$ cat config.mk
export PLATFORM = ihp-sg13g2
export DESIGN_NAME = im_fetch_ctrl
export DESIGN_NICKNAME = d
export VERILOG_FILES = /design/src/rtl/im_fetch_ctrl_pkg.sv /design/src/rtl/im_pc_range_chk.sv /design/src/rtl/im_fetch_ctrl.sv
export SDC_FILE = /design/constraint.sdc
export NUM_CORES = 1
export LEC_CHECK = 0
export ABC_AREA = 1
export BUFFER_PORTS_ARGS = -buffer_cell sg13g2_buf_2
export CELL_PAD_IN_SITES_DETAIL_PLACEMENT = 0
export CELL_PAD_IN_SITES_GLOBAL_PLACEMENT = 2
export CORE_MARGIN = 20
export CORE_UTILIZATION = 29
export CTS_BUF_LIST = sg13g2_buf_2
export DETAILED_ROUTE_END_ITERATION = 10
export PLACE_DENSITY = 0.85
export SLEW_MARGIN = 40
export SYNTH_ARGS = -nofsm -noshare
export SYNTH_HDL_FRONTEND = slang
export SYNTH_HIERARCHICAL = 1
export SYNTH_SLANG_ARGS = --single-unit
$ cat constraint.sdc
create_clock -name clk -period 4.2 [get_ports clk]
set_input_delay 0.42 -clock clk [delete_from_list [all_inputs] [get_ports clk]]
set_output_delay 0.42 -clock clk [all_outputs]
set_load 0.03 [all_outputs]
$ cat src/rtl/im_fetch_ctrl_pkg.sv
`default_nettype none
// ============================================================================
// Package     : im_fetch_ctrl_pkg
// Description : Shared constants for the P5 instruction-memory fetch control.
//               Holds the default reset PC, the default IM geometry and the
//               sequencer state encodings.
// Revision    : 1.0 - initial release
// ============================================================================
package im_fetch_ctrl_pkg;

  // Default first fetch byte address after load/restart
  localparam logic [31:0] c_reset_pc_dflt = 32'h0000_3000;
  // Default IM geometry (depth must be a power of two)
  localparam int          c_im_depth_dflt = 1024;
  localparam int          c_idx_w_dflt    = 10;

  // Sequencer state encoding
  localparam int                c_st_w    = 2;
  localparam logic [c_st_w-1:0] c_st_load = 2'd0;
  localparam logic [c_st_w-1:0] c_st_run  = 2'd1;
  localparam logic [c_st_w-1:0] c_st_halt = 2'd2;

endpackage : im_fetch_ctrl_pkg
`default_nettype wire

$ cat src/rtl/im_pc_range_chk.sv
`default_nettype none
// ============================================================================
// Module      : im_pc_range_chk
// Description : Combinational legality check of a candidate PC against the
//               IM window [RESET_PC, RESET_PC + IM_DEPTH*4). Also yields the
//               IM word index of the candidate.
// Ports       : i_pc       in  32     candidate byte address
//               o_illegal  out 1      misaligned or outside the IM window
//               o_idx      out IDX_W  word index = (i_pc-RESET_PC)>>2
// Revision    : 1.0 - initial release
// ============================================================================
module im_pc_range_chk
  import im_fetch_ctrl_pkg::*;
#(
  parameter logic [31:0] RESET_PC = c_reset_pc_dflt,
  parameter int          IM_DEPTH = c_im_depth_dflt,
  parameter int          IDX_W    = c_idx_w_dflt
) (
  input  logic [31:0]      i_pc,
  output logic             o_illegal,
  output logic [IDX_W-1:0] o_idx
);

  // Byte span of the IM window
  localparam logic [31:0] c_span = 32'(IM_DEPTH) << 2;

  logic [31:0] w_off;

  // Unsigned subtraction: anything below RESET_PC wraps to a huge offset
  // and therefore fails the span test as well.
  always_comb begin
    w_off     = i_pc - RESET_PC;
    o_illegal = (w_off[1:0] != 2'b00) || (w_off >= c_span);
    o_idx     = w_off[IDX_W+1:2];
  end

endmodule : im_pc_range_chk
`default_nettype wire

$ cat src/rtl/im_fetch_ctrl.sv
`default_nettype none
// ============================================================================
// Module      : im_fetch_ctrl
// Description : Instruction-memory sequencer for the P5 pipeline. Boot-loads
//               program words into IM over a valid/ready stream, then runs
//               the fetch PC (sequential / stall / redirect) and stops on
//               halt or on an illegal PC (sticky fault).
// Ports       : clk, reset (async, active low)
//               ld_valid/ld_data/ld_last/ld_ready  loader stream
//               im_we/im_waddr/im_wdata            IM write port
//               stall/redirect/redir_pc            F-stage PC control
//               halt_req/restart                   run control
//               pc/fetch_idx/f_valid/fault         fetch status
// Revision    : 1.0 - initial release
// ============================================================================
module im_fetch_ctrl
  import im_fetch_ctrl_pkg::*;
#(
  parameter logic [31:0] RESET_PC = c_reset_pc_dflt,
  parameter int          IM_DEPTH = c_im_depth_dflt,
  parameter int          IDX_W    = c_idx_w_dflt
) (
  input  logic             clk,
  input  logic             reset,
  input  logic             ld_valid,
  input  logic [31:0]      ld_data,
  input  logic             ld_last,
  output logic             ld_ready,
  output logic             im_we,
  output logic [IDX_W-1:0] im_waddr,
  output logic [31:0]      im_wdata,
  input  logic             stall,
  input  logic             redirect,
  input  logic [31:0]      redir_pc,
  input  logic             halt_req,
  input  logic             restart,
  output logic [31:0]      pc,
  output logic [IDX_W-1:0] fetch_idx,
  output logic             f_valid,
  output logic             fault
);

  localparam logic [IDX_W-1:0] c_idx_max = IDX_W'(IM_DEPTH - 1);
  localparam logic [IDX_W-1:0] c_idx_one = IDX_W'(1);

  logic [c_st_w-1:0] r_state;
  logic [c_st_w-1:0] w_state_nxt;
  logic              r_ld_en;      // holds ld_ready low for the first edge after reset
  logic [IDX_W-1:0]  r_ld_idx;
  logic [31:0]       r_pc;
  logic [IDX_W-1:0]  r_fetch_idx;
  logic              r_fault;

  logic [31:0]       w_pc_cand;
  logic              w_cand_illegal;
  logic [IDX_W-1:0]  w_cand_idx;
  logic              w_pc_take;
  logic              w_restart;
  logic              w_fault_set;

  im_pc_range_chk #(
    .RESET_PC (RESET_PC),
    .IM_DEPTH (IM_DEPTH),
    .IDX_W    (IDX_W)
  ) u_range_chk (
    .i_pc      (w_pc_cand),
    .o_illegal (w_cand_illegal),
    .o_idx     (w_cand_idx)
  );

  // State register
  always_ff @(posedge clk or negedge reset) begin
    if (!reset) begin
      r_state <= c_st_load;
    end else begin
      r_state <= w_state_nxt;
    end
  end

  // Next-state and PC-update decision
  always_comb begin
    w_state_nxt = r_state;
    w_pc_cand   = redirect ? redir_pc : (r_pc + 32'd4);
    w_pc_take   = 1'b0;
    w_restart   = 1'b0;
    w_fault_set = 1'b0;
    case (r_state)
      c_st_load: begin
        // Last word either flagged or forced by a full IM; no index wrap.
        if (im_we && (ld_last || (r_ld_idx == c_idx_max))) begin
          w_state_nxt = c_st_run;
        end
      end
      c_st_run: begin
        // halt > stall > redirect > sequential; a stalled redirect is dropped.
        if (halt_req) begin
          w_state_nxt = c_st_halt;
        end else if (!stall) begin
          if (w_cand_illegal) begin
            w_fault_set = 1'b1;
            w_state_nxt = c_st_halt;
          end else begin
            w_pc_take   = 1'b1;
          end
        end
      end
      c_st_halt: begin
        if (restart) begin
          w_restart   = 1'b1;
          w_state_nxt = c_st_run;
        end
      end
      default: begin
        w_state_nxt = c_st_load;
      end
    endcase
  end

  // State-decoded outputs
  always_comb begin
    ld_ready = (r_state == c_st_load) && r_ld_en;
    im_we    = ld_ready && ld_valid;
    f_valid  = (r_state == c_st_run) && !r_fault;
  end

  assign im_waddr  = r_ld_idx;
  assign im_wdata  = ld_data;
  assign pc        = r_pc;
  assign fetch_idx = r_fetch_idx;
  assign fault     = r_fault;

  // Load enable and load index
  always_ff @(posedge clk or negedge reset) begin
    if (!reset) begin
      r_ld_en  <= 1'b0;
      r_ld_idx <= '0;
    end else begin
      r_ld_en <= 1'b1;
      if (im_we) begin
        r_ld_idx <= r_ld_idx + c_idx_one;
      end
    end
  end

  // PC, fetch index and sticky fault
  always_ff @(posedge clk or negedge reset) begin
    if (!reset) begin
      r_pc        <= RESET_PC;
      r_fetch_idx <= '0;
      r_fault     <= 1'b0;
    end else begin
      if (w_restart) begin
        r_pc        <= RESET_PC;
        r_fetch_idx <= '0;
        r_fault     <= 1'b0;
      end else if (w_pc_take) begin
        r_pc        <= w_pc_cand;
        r_fetch_idx <= w_cand_idx;
      end else if (w_fault_set) begin
        r_fault     <= 1'b1;
      end
    end
  end

endmodule : im_fetch_ctrl
`default_nettype wire

==> qor.csv, run 1 <==
metric,value,unit
grt_pass1_vias,3227,
syn_nets,550,
clkSinkCount,56,
die_y,185,um
yosys-top-cells-count,"nand2_1 (101), inv_1 (87), o21ai_1 (69)",
max_slew.worst_pin.slew,0.321,ns
ys_types,26,
hold_path_end,fetch_idx[4],
synth_top_area_share,44.8,%
power_density,199,nW/um^2
reg2reg_to,pc[22],
clkTransAtPathRegs,0.08,ns
maxSlewViolCount,0,
ios,160,
yosys_warnings,4,
start_util,30.2,%
synth_seq_cells,56,
stdcell_count,564,
die_x,185,um
period_share,89.8,%
cts.path.max_buffers,2,
yosysSeqAreaShare,44.8,%
crit_path_end_kind,flop,
fin_nets,638,
fanout_violations,0,
worst-r2r-cell-count,28,
route.metal4.wl,119,um
wl_per_cell,24.6,um
synth-main-ff-cell,dfrbpq_1,
syn_avg_cell_area,12.8,sq um
placed_cells,544,
num_tap_cells,0,
final_hold_viol_count,0,
arrival,3.91,ns
metal3_length,6.32,mm
grtUsageTotal,5.35,%
criticalPathCategory,reg -> reg,
htree_levels,3,
wl,13.9,mm
synth_area_leaders,"dfrbpq_1 (45%), nand2_1 (12%), o21ai_1 (10%)",
fin_crit,3.77,ns
hpwlAfterDp,11.6,mm
netlist_area,6130,sq um
p_total,1380,uW
drt_iter0_markers,140,
reg2reg_slack,0.43,ns
row_count,37,
min_path_type,reg -> reg,
num_vias,3069,
grt_pass1_wl,20.5,mm
start_kind,flop,
yosysTopAreaCell,dfrbpq_1,
cts_root_buffer,buf_2,
fmax,0.265,GHz
wl_metal2,7.42,mm
r2r_start,pc[2],
grt_max_degree,9,
slowest_delay,0.25,ns
syn_inst,478,
portBuffers,95,
vias_per_cell,5.44,
core_area,20300,sq um
top_layer,Metal4,
tritoncts,built,
setup_viol,0,
required,4.34,ns
multi_input_area,2440,sq um
ir_worst_vdd,0.00356,V
drv_cap,0,
ant_nets,0,
min_from,fetch_idx[4],
gp_congestion,0.522,
regArea,2740,sq um
leakage,0.849,uW
antenna_found_initial,0,
globalRouteOverflowTotal,0,
cts_inserted_buffers,9,
crit_fanout,8,
drc_errors,0,
fin_util,34.1,%
status,"complete, no violations",
dieArea,34300,sq um
fill_cells,1410,
clk_latency,0.27,ns
ctsHoldBuffers,0,
yosysMostFrequentCell,nand2_1,
insertedDiodeCount,0,
setup-tns-final,0,ns
area_delta_synth_final,12.9,%
finalClockSkew,0.0166,ns
holdPathStages,2,
crit_slowest_cell,dfrbpq_1,
layout-drive-gt1-share,23.6,%
dr.pass1.iters,4,
slew_headroom,87.2,%
## sequential cells by signal, indices dropped and copies added, names as in the netlist
register and cells:
pc 32, fetch_idx 10, im_waddr 10, r_state 2
fault 1, r_ld_en 1
## routing by layer
metal   track usage [%]  vias to the layer above
Metal3             9.04                       47
Metal1                -                     1660
Metal5                0                        -
Metal2             12.5                     1362
Metal4            0.211                        0
## power breakdown
| part | switching [uW] | internal [uW] | total [uW] |
|---|---|---|---|
| clock | 109 | 42.9 | 153 |
| combinational | 221 | 123 | 345 |
| sequential | 46.5 | 831 | 878 |
| total | 377 | 997 | 1380 |
## placed cells by master, fill, tap and decap left out, types with 2 or more instances in the layout
cell type,n
nor2b_1,5
inv_2,3
nand2_1,101
a21oi_1,2
nor2_1,12
buf_2,110
xnor2_1,8
nand2_2,4
dfrbpq_1,56
buf_1,32
xor2_1,3
nand2b_1,6
o21ai_1,69
nand3_1,39
inv_1,86
nand4_1,6
nor2_2,10
nor3_2,5
## final cells by class
type / count / area share, %
flip-flops and latches: 56 / 39.7
multi-input cells: 276 / 35.3
repair buffers: 133 / 16.6
inverters: 89 / 7.08
clock buffers: 9 / 1.18
tie cells: 1 / 0.105
## cell families after synthesis
kind of cell	after synthesis	synth area share [%]
and+or+nand+nor	193	26.6
DFF	56	44.8
other	1	0.118
xor gates and xnor gates	11	2.61
AOI/OAI and AO/OA	72	10.7
buffers and inverters	145	15.2
## stage by stage
stage	hold WS, ns	area [sq um]	setup WS (ns)
after global placement	0.277	6740	0.341
final	0.302	6910	0.430
after global routing	0.299	6910	-0.00261
after detailed placement	0.284	6740	0.168
after floorplan	0.278	6130	0.813
after CTS	0.306	6820	0.142
## what timing repair did
action                     CTS  global route
setup buffers                0            11
resized for setup            0             4
setup endpoints to repair    0            42
## worst max path at each step
stage	slack [ns]	start	endpoint	cells after the start
2_1_floorplan	0.81	pc[2]	pc[10]	25
3_3_place_gp	0.34	pc[2]	pc[27]	25
3_5_place_dp	0.17	pc[2]	pc[22]	25
4_1_cts	0.14	pc[2]	pc[22]	25
5_1_grt	-0.003	pc[2]	pc[22]	28
6_report	0.43	pc[2]	pc[22]	28
## critical path: cells and delay by family, from the launching register on
kind / cells / cell delay [ns]
buffers and inverters: 6 / 0.81
AND/OR/NAND/NOR: 21 / 2.51
AO/OA/AOI/OAI: 1 / 0.05
flip-flops: 1 / 0.25
(Power assumes the default switching activity.)
==> run 2: changes to the inputs <==
- CORE_ASPECT_RATIO: default -> 2
- PLACE_DENSITY: 0.85 -> 0.87
- SLEW_MARGIN: 40 -> default
==> qor.csv, run 2 (synthesis gave the netlist of run 1 again) <==
metric,value,unit,change
status,"complete, no violations",,
period_share,90.6,%,+0.83 points
insertedDiodeCount,0,,unchanged
num_vias,3132,,+2.1%
stdcell_count,570,,+1.1%
row_count,53,,+43%
grt_pass1_vias,3111,,-3.6%
setup_viol,0,,unchanged
max_slew.worst_pin.slew,0.332,ns,+0.0106 ns
die_x,143,um,-23%
fmax,0.263,GHz,-0.91%
fanout_violations,0,,unchanged
largest_register_ffs,32,,unchanged
tritoncts,built,,
final_cell_mix,"buf_2 (109), nand2_1 (101), inv_1 (86), o21ai_1 (69), dfrbpq_1 (56)",,
cts_inserted_buffers,9,,unchanged
htree_levels,3,,unchanged
criticalPathCategory,reg -> reg,,
portBuffers,95,,unchanged
min_path_type,reg -> reg,,
crit_path_end_kind,flop,,
layout_commonest_cell,buf_2,,
finalClockSkew,0.0108,ns,-0.00576 ns
setup-tns-final,0,ns,unchanged
fin_util,34.0,%,-0.11 points
ant_nets,0,,unchanged
maxSlewViolCount,0,,unchanged
slew_headroom,86.8,%,-0.42 points
clkTransAtPathRegs,0.08,ns,about the same
wl_metal2,8.04,mm,+8.4%
hpwlAfterDp,12.5,mm,+7.9%
arrival,3.95,ns,+0.04 ns
vias_per_cell,5.49,,+0.98%
metal3_length,6.26,mm,-0.85%
fin_nets,644,,+0.94%
drt_iter0_markers,174,,+24%
area_delta_synth_final,13.7,%,
dieArea,35100,sq um,+2.1%
placed_cells,547,,+0.55%
ctsHoldBuffers,0,,unchanged
fin_crit,3.80,ns,+0.0348 ns
dr.pass1.iters,5,,+1
crit_fanout,8,,unchanged
cts_root_buffer,buf_2,,
ir_worst_vdd,0.00199,V,-44%
wl_per_cell,25.9,um,+5.5%
grtUsageTotal,5.69,%,+0.34 points
layout-drive-gt1-share,23.3,%,-0.25 points
globalRouteOverflowTotal,0,,unchanged
clkSinkCount,56,,unchanged
cts.path.max_buffers,2,,unchanged
antenna_found_initial,0,,unchanged
required,4.35,ns,about the same
final_hold_viol_count,0,,unchanged
gp_congestion,0.505,,-3.1%
grt_pass1_wl,21.5,mm,+4.8%
leakage,0.858,uW,+1.1%
clk_latency,0.27,ns,about the same
die_y,246,um,+32%
route.metal4.wl,454,um,+280%
start_util,29.9,%,-0.31 points
fill_cells,1438,,+2.0%
hold_slack,0.299,ns,-0.00356 ns
grt_max_degree,9,,unchanged
start_kind,flop,,
drv_cap,0,,unchanged
num_tap_cells,0,,unchanged
ios,160,,unchanged
wl,14.8,mm,+6.6%
power_density,198,nW/um^2,-0.30%
drc_errors,0,,unchanged
core_area,20500,sq um,+1.0%
run 2: stage by stage:
stage               setup slack (ns)  cell area, sq um  total power [uW]
global route                -0.00173              6960              1450
global placement               0.356              6760              1250
finish                         0.395              6960              1380
CTS                            0.157              6840              1390
floorplan                      0.813              6130              1130
detailed placement             0.193              6760              1250
run 2: metal layers:
metal	part of all wire, %	vias up	global-route usage [%]
Metal5	0.054	-	0
Metal2	54	1377	14.9
Metal4	3.1	4	0.128
Metal1	-	1679	-
Metal3	42	72	8.36
run 2: cell type report:
class                           count  area [sq um]  share of cell area (%)
Clock buffer                        9          81.6                    1.17
Inverter                           89           490                    7.03
Multi-Input combinational cell    276          2440                    35.1
Timing Repair Buffer              139          1200                    17.2
Tie cell                            1          7.26                   0.104
Sequential cell                    56          2740                    39.4
run 2: what timing repair did:
| action | CTS | global route |
|---|---|---|
| setup buffers | 0 | 14 |
| gates resized for setup | 0 | 5 |
| endpoints found under the setup margin | 0 | 42 |
run 2: critical path: stages, from the launching register on:
cell and delay (ns):
dfrbpq_1 0.25, nand3_1 0.10, buf_4 0.10, nor3_2 0.14, nand4_1 0.23, nor3_2 0.16, nand4_1 0.24, nor3_2 0.16
nand4_1 0.24, nor3_2 0.20, nand4_1 0.15, buf_2 0.12, nor3_2 0.17, nand3_1 0.13, nand2_1 0.06, nand2_1 0.06
and2_1 0.09, nor2_2 0.06, nand2_1 0.05, nor2_1 0.07, nand3_1 0.09, nor2_1 0.08, nand2_1 0.09, inv_1 0.11
buf_1 0.16, buf_1 0.21, nand2_1 0.09, o21ai_1 0.05
run 2: path summary, 6_finish.rpt:
| path | start | endpoint | slack (ns) | depth (start not counted) |
|---|---|---|---|---|
| min in group asynchronous | reset | fetch_idx[8] | 0.39 | 1 |
| worst max-delay path | pc[2] | pc[19] | 0.40 | 27 |
| worst min-delay path | im_waddr[9] | im_waddr[9] | 0.30 | 1 |
| worst min register to register | im_waddr[9] | im_waddr[9] | 0.30 | 1 |
| worst max register to register | pc[2] | pc[19] | 0.40 | 27 |
| max in group asynchronous | reset | im_waddr[7] | 2.85 | 5 |
run 2: where the power goes:
group / total, uW / internal [uW] / switching [uW]
Sequential: 878 / 832 / 46.8
Combinational: 352 / 124 / 228
Clock: 150 / 42.8 / 106
Total: 1380 / 999 / 381
==> run 3: changes to the inputs <==
- CORE_MARGIN: 20 -> default
- CORE_UTILIZATION: 29 -> 26
- PLACE_DENSITY: 0.87 -> 0.82
- clock period: 4.2 -> 3.2 ns (I/O delays scaled with it)
==> qor.csv, run 3 (synthesis gave the netlist of run 1 again) <==
metric,value,unit,change
dr.pass1.iters,4,,-1
gp_congestion,0.523,,+3.6%
ir_worst_vdd,0.00478,V,+140%
largest_register_ffs,32,,unchanged
drt_iter0_markers,147,,-16%
fmax,0.337,GHz,+28%
criticalPathCategory,reg -> reg,,
setup-tns-final,0,ns,unchanged
metal3_length,6.35,mm,+1.4%
worst-r2r-cell-count,27,,unchanged
dieArea,36200,sq um,+3.2%
setup_viol,0,,unchanged
arrival,3.14,ns,-0.81 ns
row_count,57,,+7.5%
reg2reg_slack,0.23,ns,-0.16 ns
clkTransAtPathRegs,0.09,ns,about the same
fanout_violations,0,,unchanged
cts_inserted_buffers,9,,unchanged
r2r_start,pc[3],,
num_vias,3161,,+0.93%
start_util,26.3,%,-3.6 points
hpwlAfterDp,13.0,mm,+4.0%
grt_max_degree,9,,unchanged
reg2reg_to,pc[25],,
status,"complete, no violations",,
layout_commonest_cell,buf_2,,
holdPathStages,4,,+3
stdcell_count,586,,+2.8%
ios,160,,unchanged
fin_nets,653,,+1.4%
insertedDiodeCount,0,,unchanged
wl_per_cell,26.2,um,+1.1%
grt_pass1_vias,3249,,+4.4%
htree_levels,3,,unchanged
die_y,252,um,+2.7%
num_tap_cells,0,,unchanged
crit_fanout,6,,-2
hold_slack,0.271,ns,-0.0272 ns
required,3.37,ns,-0.98 ns
leakage,1.02,uW,+19%
portBuffers,95,,unchanged
antenna_found_initial,0,,unchanged
route.metal4.wl,362,um,-20%
period_share,92.7,%,+2.1 points
cts_root_buffer,buf_2,,
grt_pass1_wl,22.6,mm,+4.8%
power_density,261,nW/um^2,+32%
slew_headroom,88.0,%,+1.2 points
globalRouteOverflowTotal,0,,unchanged
crit_path_end_kind,flop,,
final_hold_viol_count,0,,unchanged
maxSlewViolCount,0,,unchanged
vias_per_cell,5.39,,-1.8%
fin_crit,2.97,ns,-0.838 ns
drc_errors,0,,unchanged
place_ws,0.0458,ns,-0.147 ns
ant_nets,0,,unchanged
wl,15.4,mm,+4.0%
crit_start,pc[3],,
grtUsageTotal,5.71,%,+0.018 points
wl_metal2,8.64,mm,+7.4%
min_from,restart,,
clk_latency,0.28,ns,about the same
area_delta_synth_final,18.8,%,
min_path_type,in -> reg,,
tritoncts,built,,
core_area,23300,sq um,+14%
final_cell_mix,"buf_2 (114), nand2_1 (97), inv_1 (85), o21ai_1 (69), dfrbpq_1 (53)",,
cts.path.max_buffers,2,,unchanged
die_x,144,um,+0.54%
clkSinkCount,56,,unchanged
start_kind,flop,,
hold_path_end,r_state[1],,
max_slew.worst_pin.slew,0.301,ns,-0.0306 ns
drv_cap,0,,unchanged
finalClockSkew,0.0144,ns,+0.00358 ns
setup_ws,0.233,ns,-0.162 ns
grt_setup_unrepaired,true,,
placed_cells,558,,+2.0%
layout-drive-gt1-share,27.0,%,+3.6 points
-- run 3: cell types whose count changed in the layout (fill, tap and decap cells not counted), moves of 3 or more --
| cell | change |
|---|---|
| buf_2 | +5 |
| dfrbpq_2 | +3 |
| nand2_1 | -4 |
| buf_8 | +6 |
| dfrbpq_1 | -3 |
| nand2_2 | +4 |
-- run 3: layout make-up --
class	count	area [sq um]
fill	1647	16000
sequential	56	2750
multi-input combinational	276	2470
timing repair buffer	148	1410
inverter	89	499
clock buffer	16	145
tie	1	7.26
-- run 3: metrics by stage --
stage                     power (uW)  util [%]  area, sq um
final                           1900      31.3         7280
after global routing            1980      31.3         7280
after CTS                       1890      30.4         7070
after detailed placement        1660      29.8         6930
after global placement          1650      29.8         6930
after floorplan                 1490         -         6160
-- run 3: where the power goes --
group	total, uW	internal [uW]	switching, uW
clock	250	97.4	152
sequential	1150	1090	60.7
combinational	497	186	311
-- run 3: metal layers --
layer   vias to the layer above  global-route usage [%]  part of all wire [%]
Metal5                        -                       0                     0
Metal4                        0                  0.0605                   2.4
Metal1                     1701                       -                     -
Metal3                       53                    8.44                    41
Metal2                     1407                    14.9                    56
-- run 3: critical path, stage by stage (launching register included) --
cell	delay, ns
dfrbpq_2	0.22
nand3_1	0.13
nor3_2	0.12
nand4_1	0.16
nor3_2	0.11
nand4_1	0.17
nor3_2	0.11
nand4_1	0.15
nor3_2	0.11
nand4_1	0.12
buf_2	0.11
nor3_2	0.16
nand3_1	0.13
nand2_1	0.08
nand2_2	0.05
and2_1	0.08
nor2_2	0.06
nand2_2	0.06
nor2_2	0.05
nand3_1	0.10
nor2_1	0.10
nand2_2	0.09
inv_4	0.05
nor2_2	0.06
inv_4	0.07
buf_8	0.09
buf_16	0.07
o21ai_1	0.05
-- run 3: worst max-delay path by stage --
stage / end / depth (start not counted)
floorplan: pc[10] / 25
global placement: pc[12] / 23
detailed placement: fetch_idx[9] / 23
CTS: fetch_idx[9] / 23
global route: pc[25] / 28
finish: pc[25] / 27
-- run 3: what timing repair did --
| action | in CTS | in global routing |
|---|---|---|
| setup buffers | 0 | 12 |
| resized for setup | 0 | 17 |
| hold buffers | 0 | 0 |
| hold endpoints to repair | 0 | 0 |
| endpoints found under the setup margin | 0 | 44 |
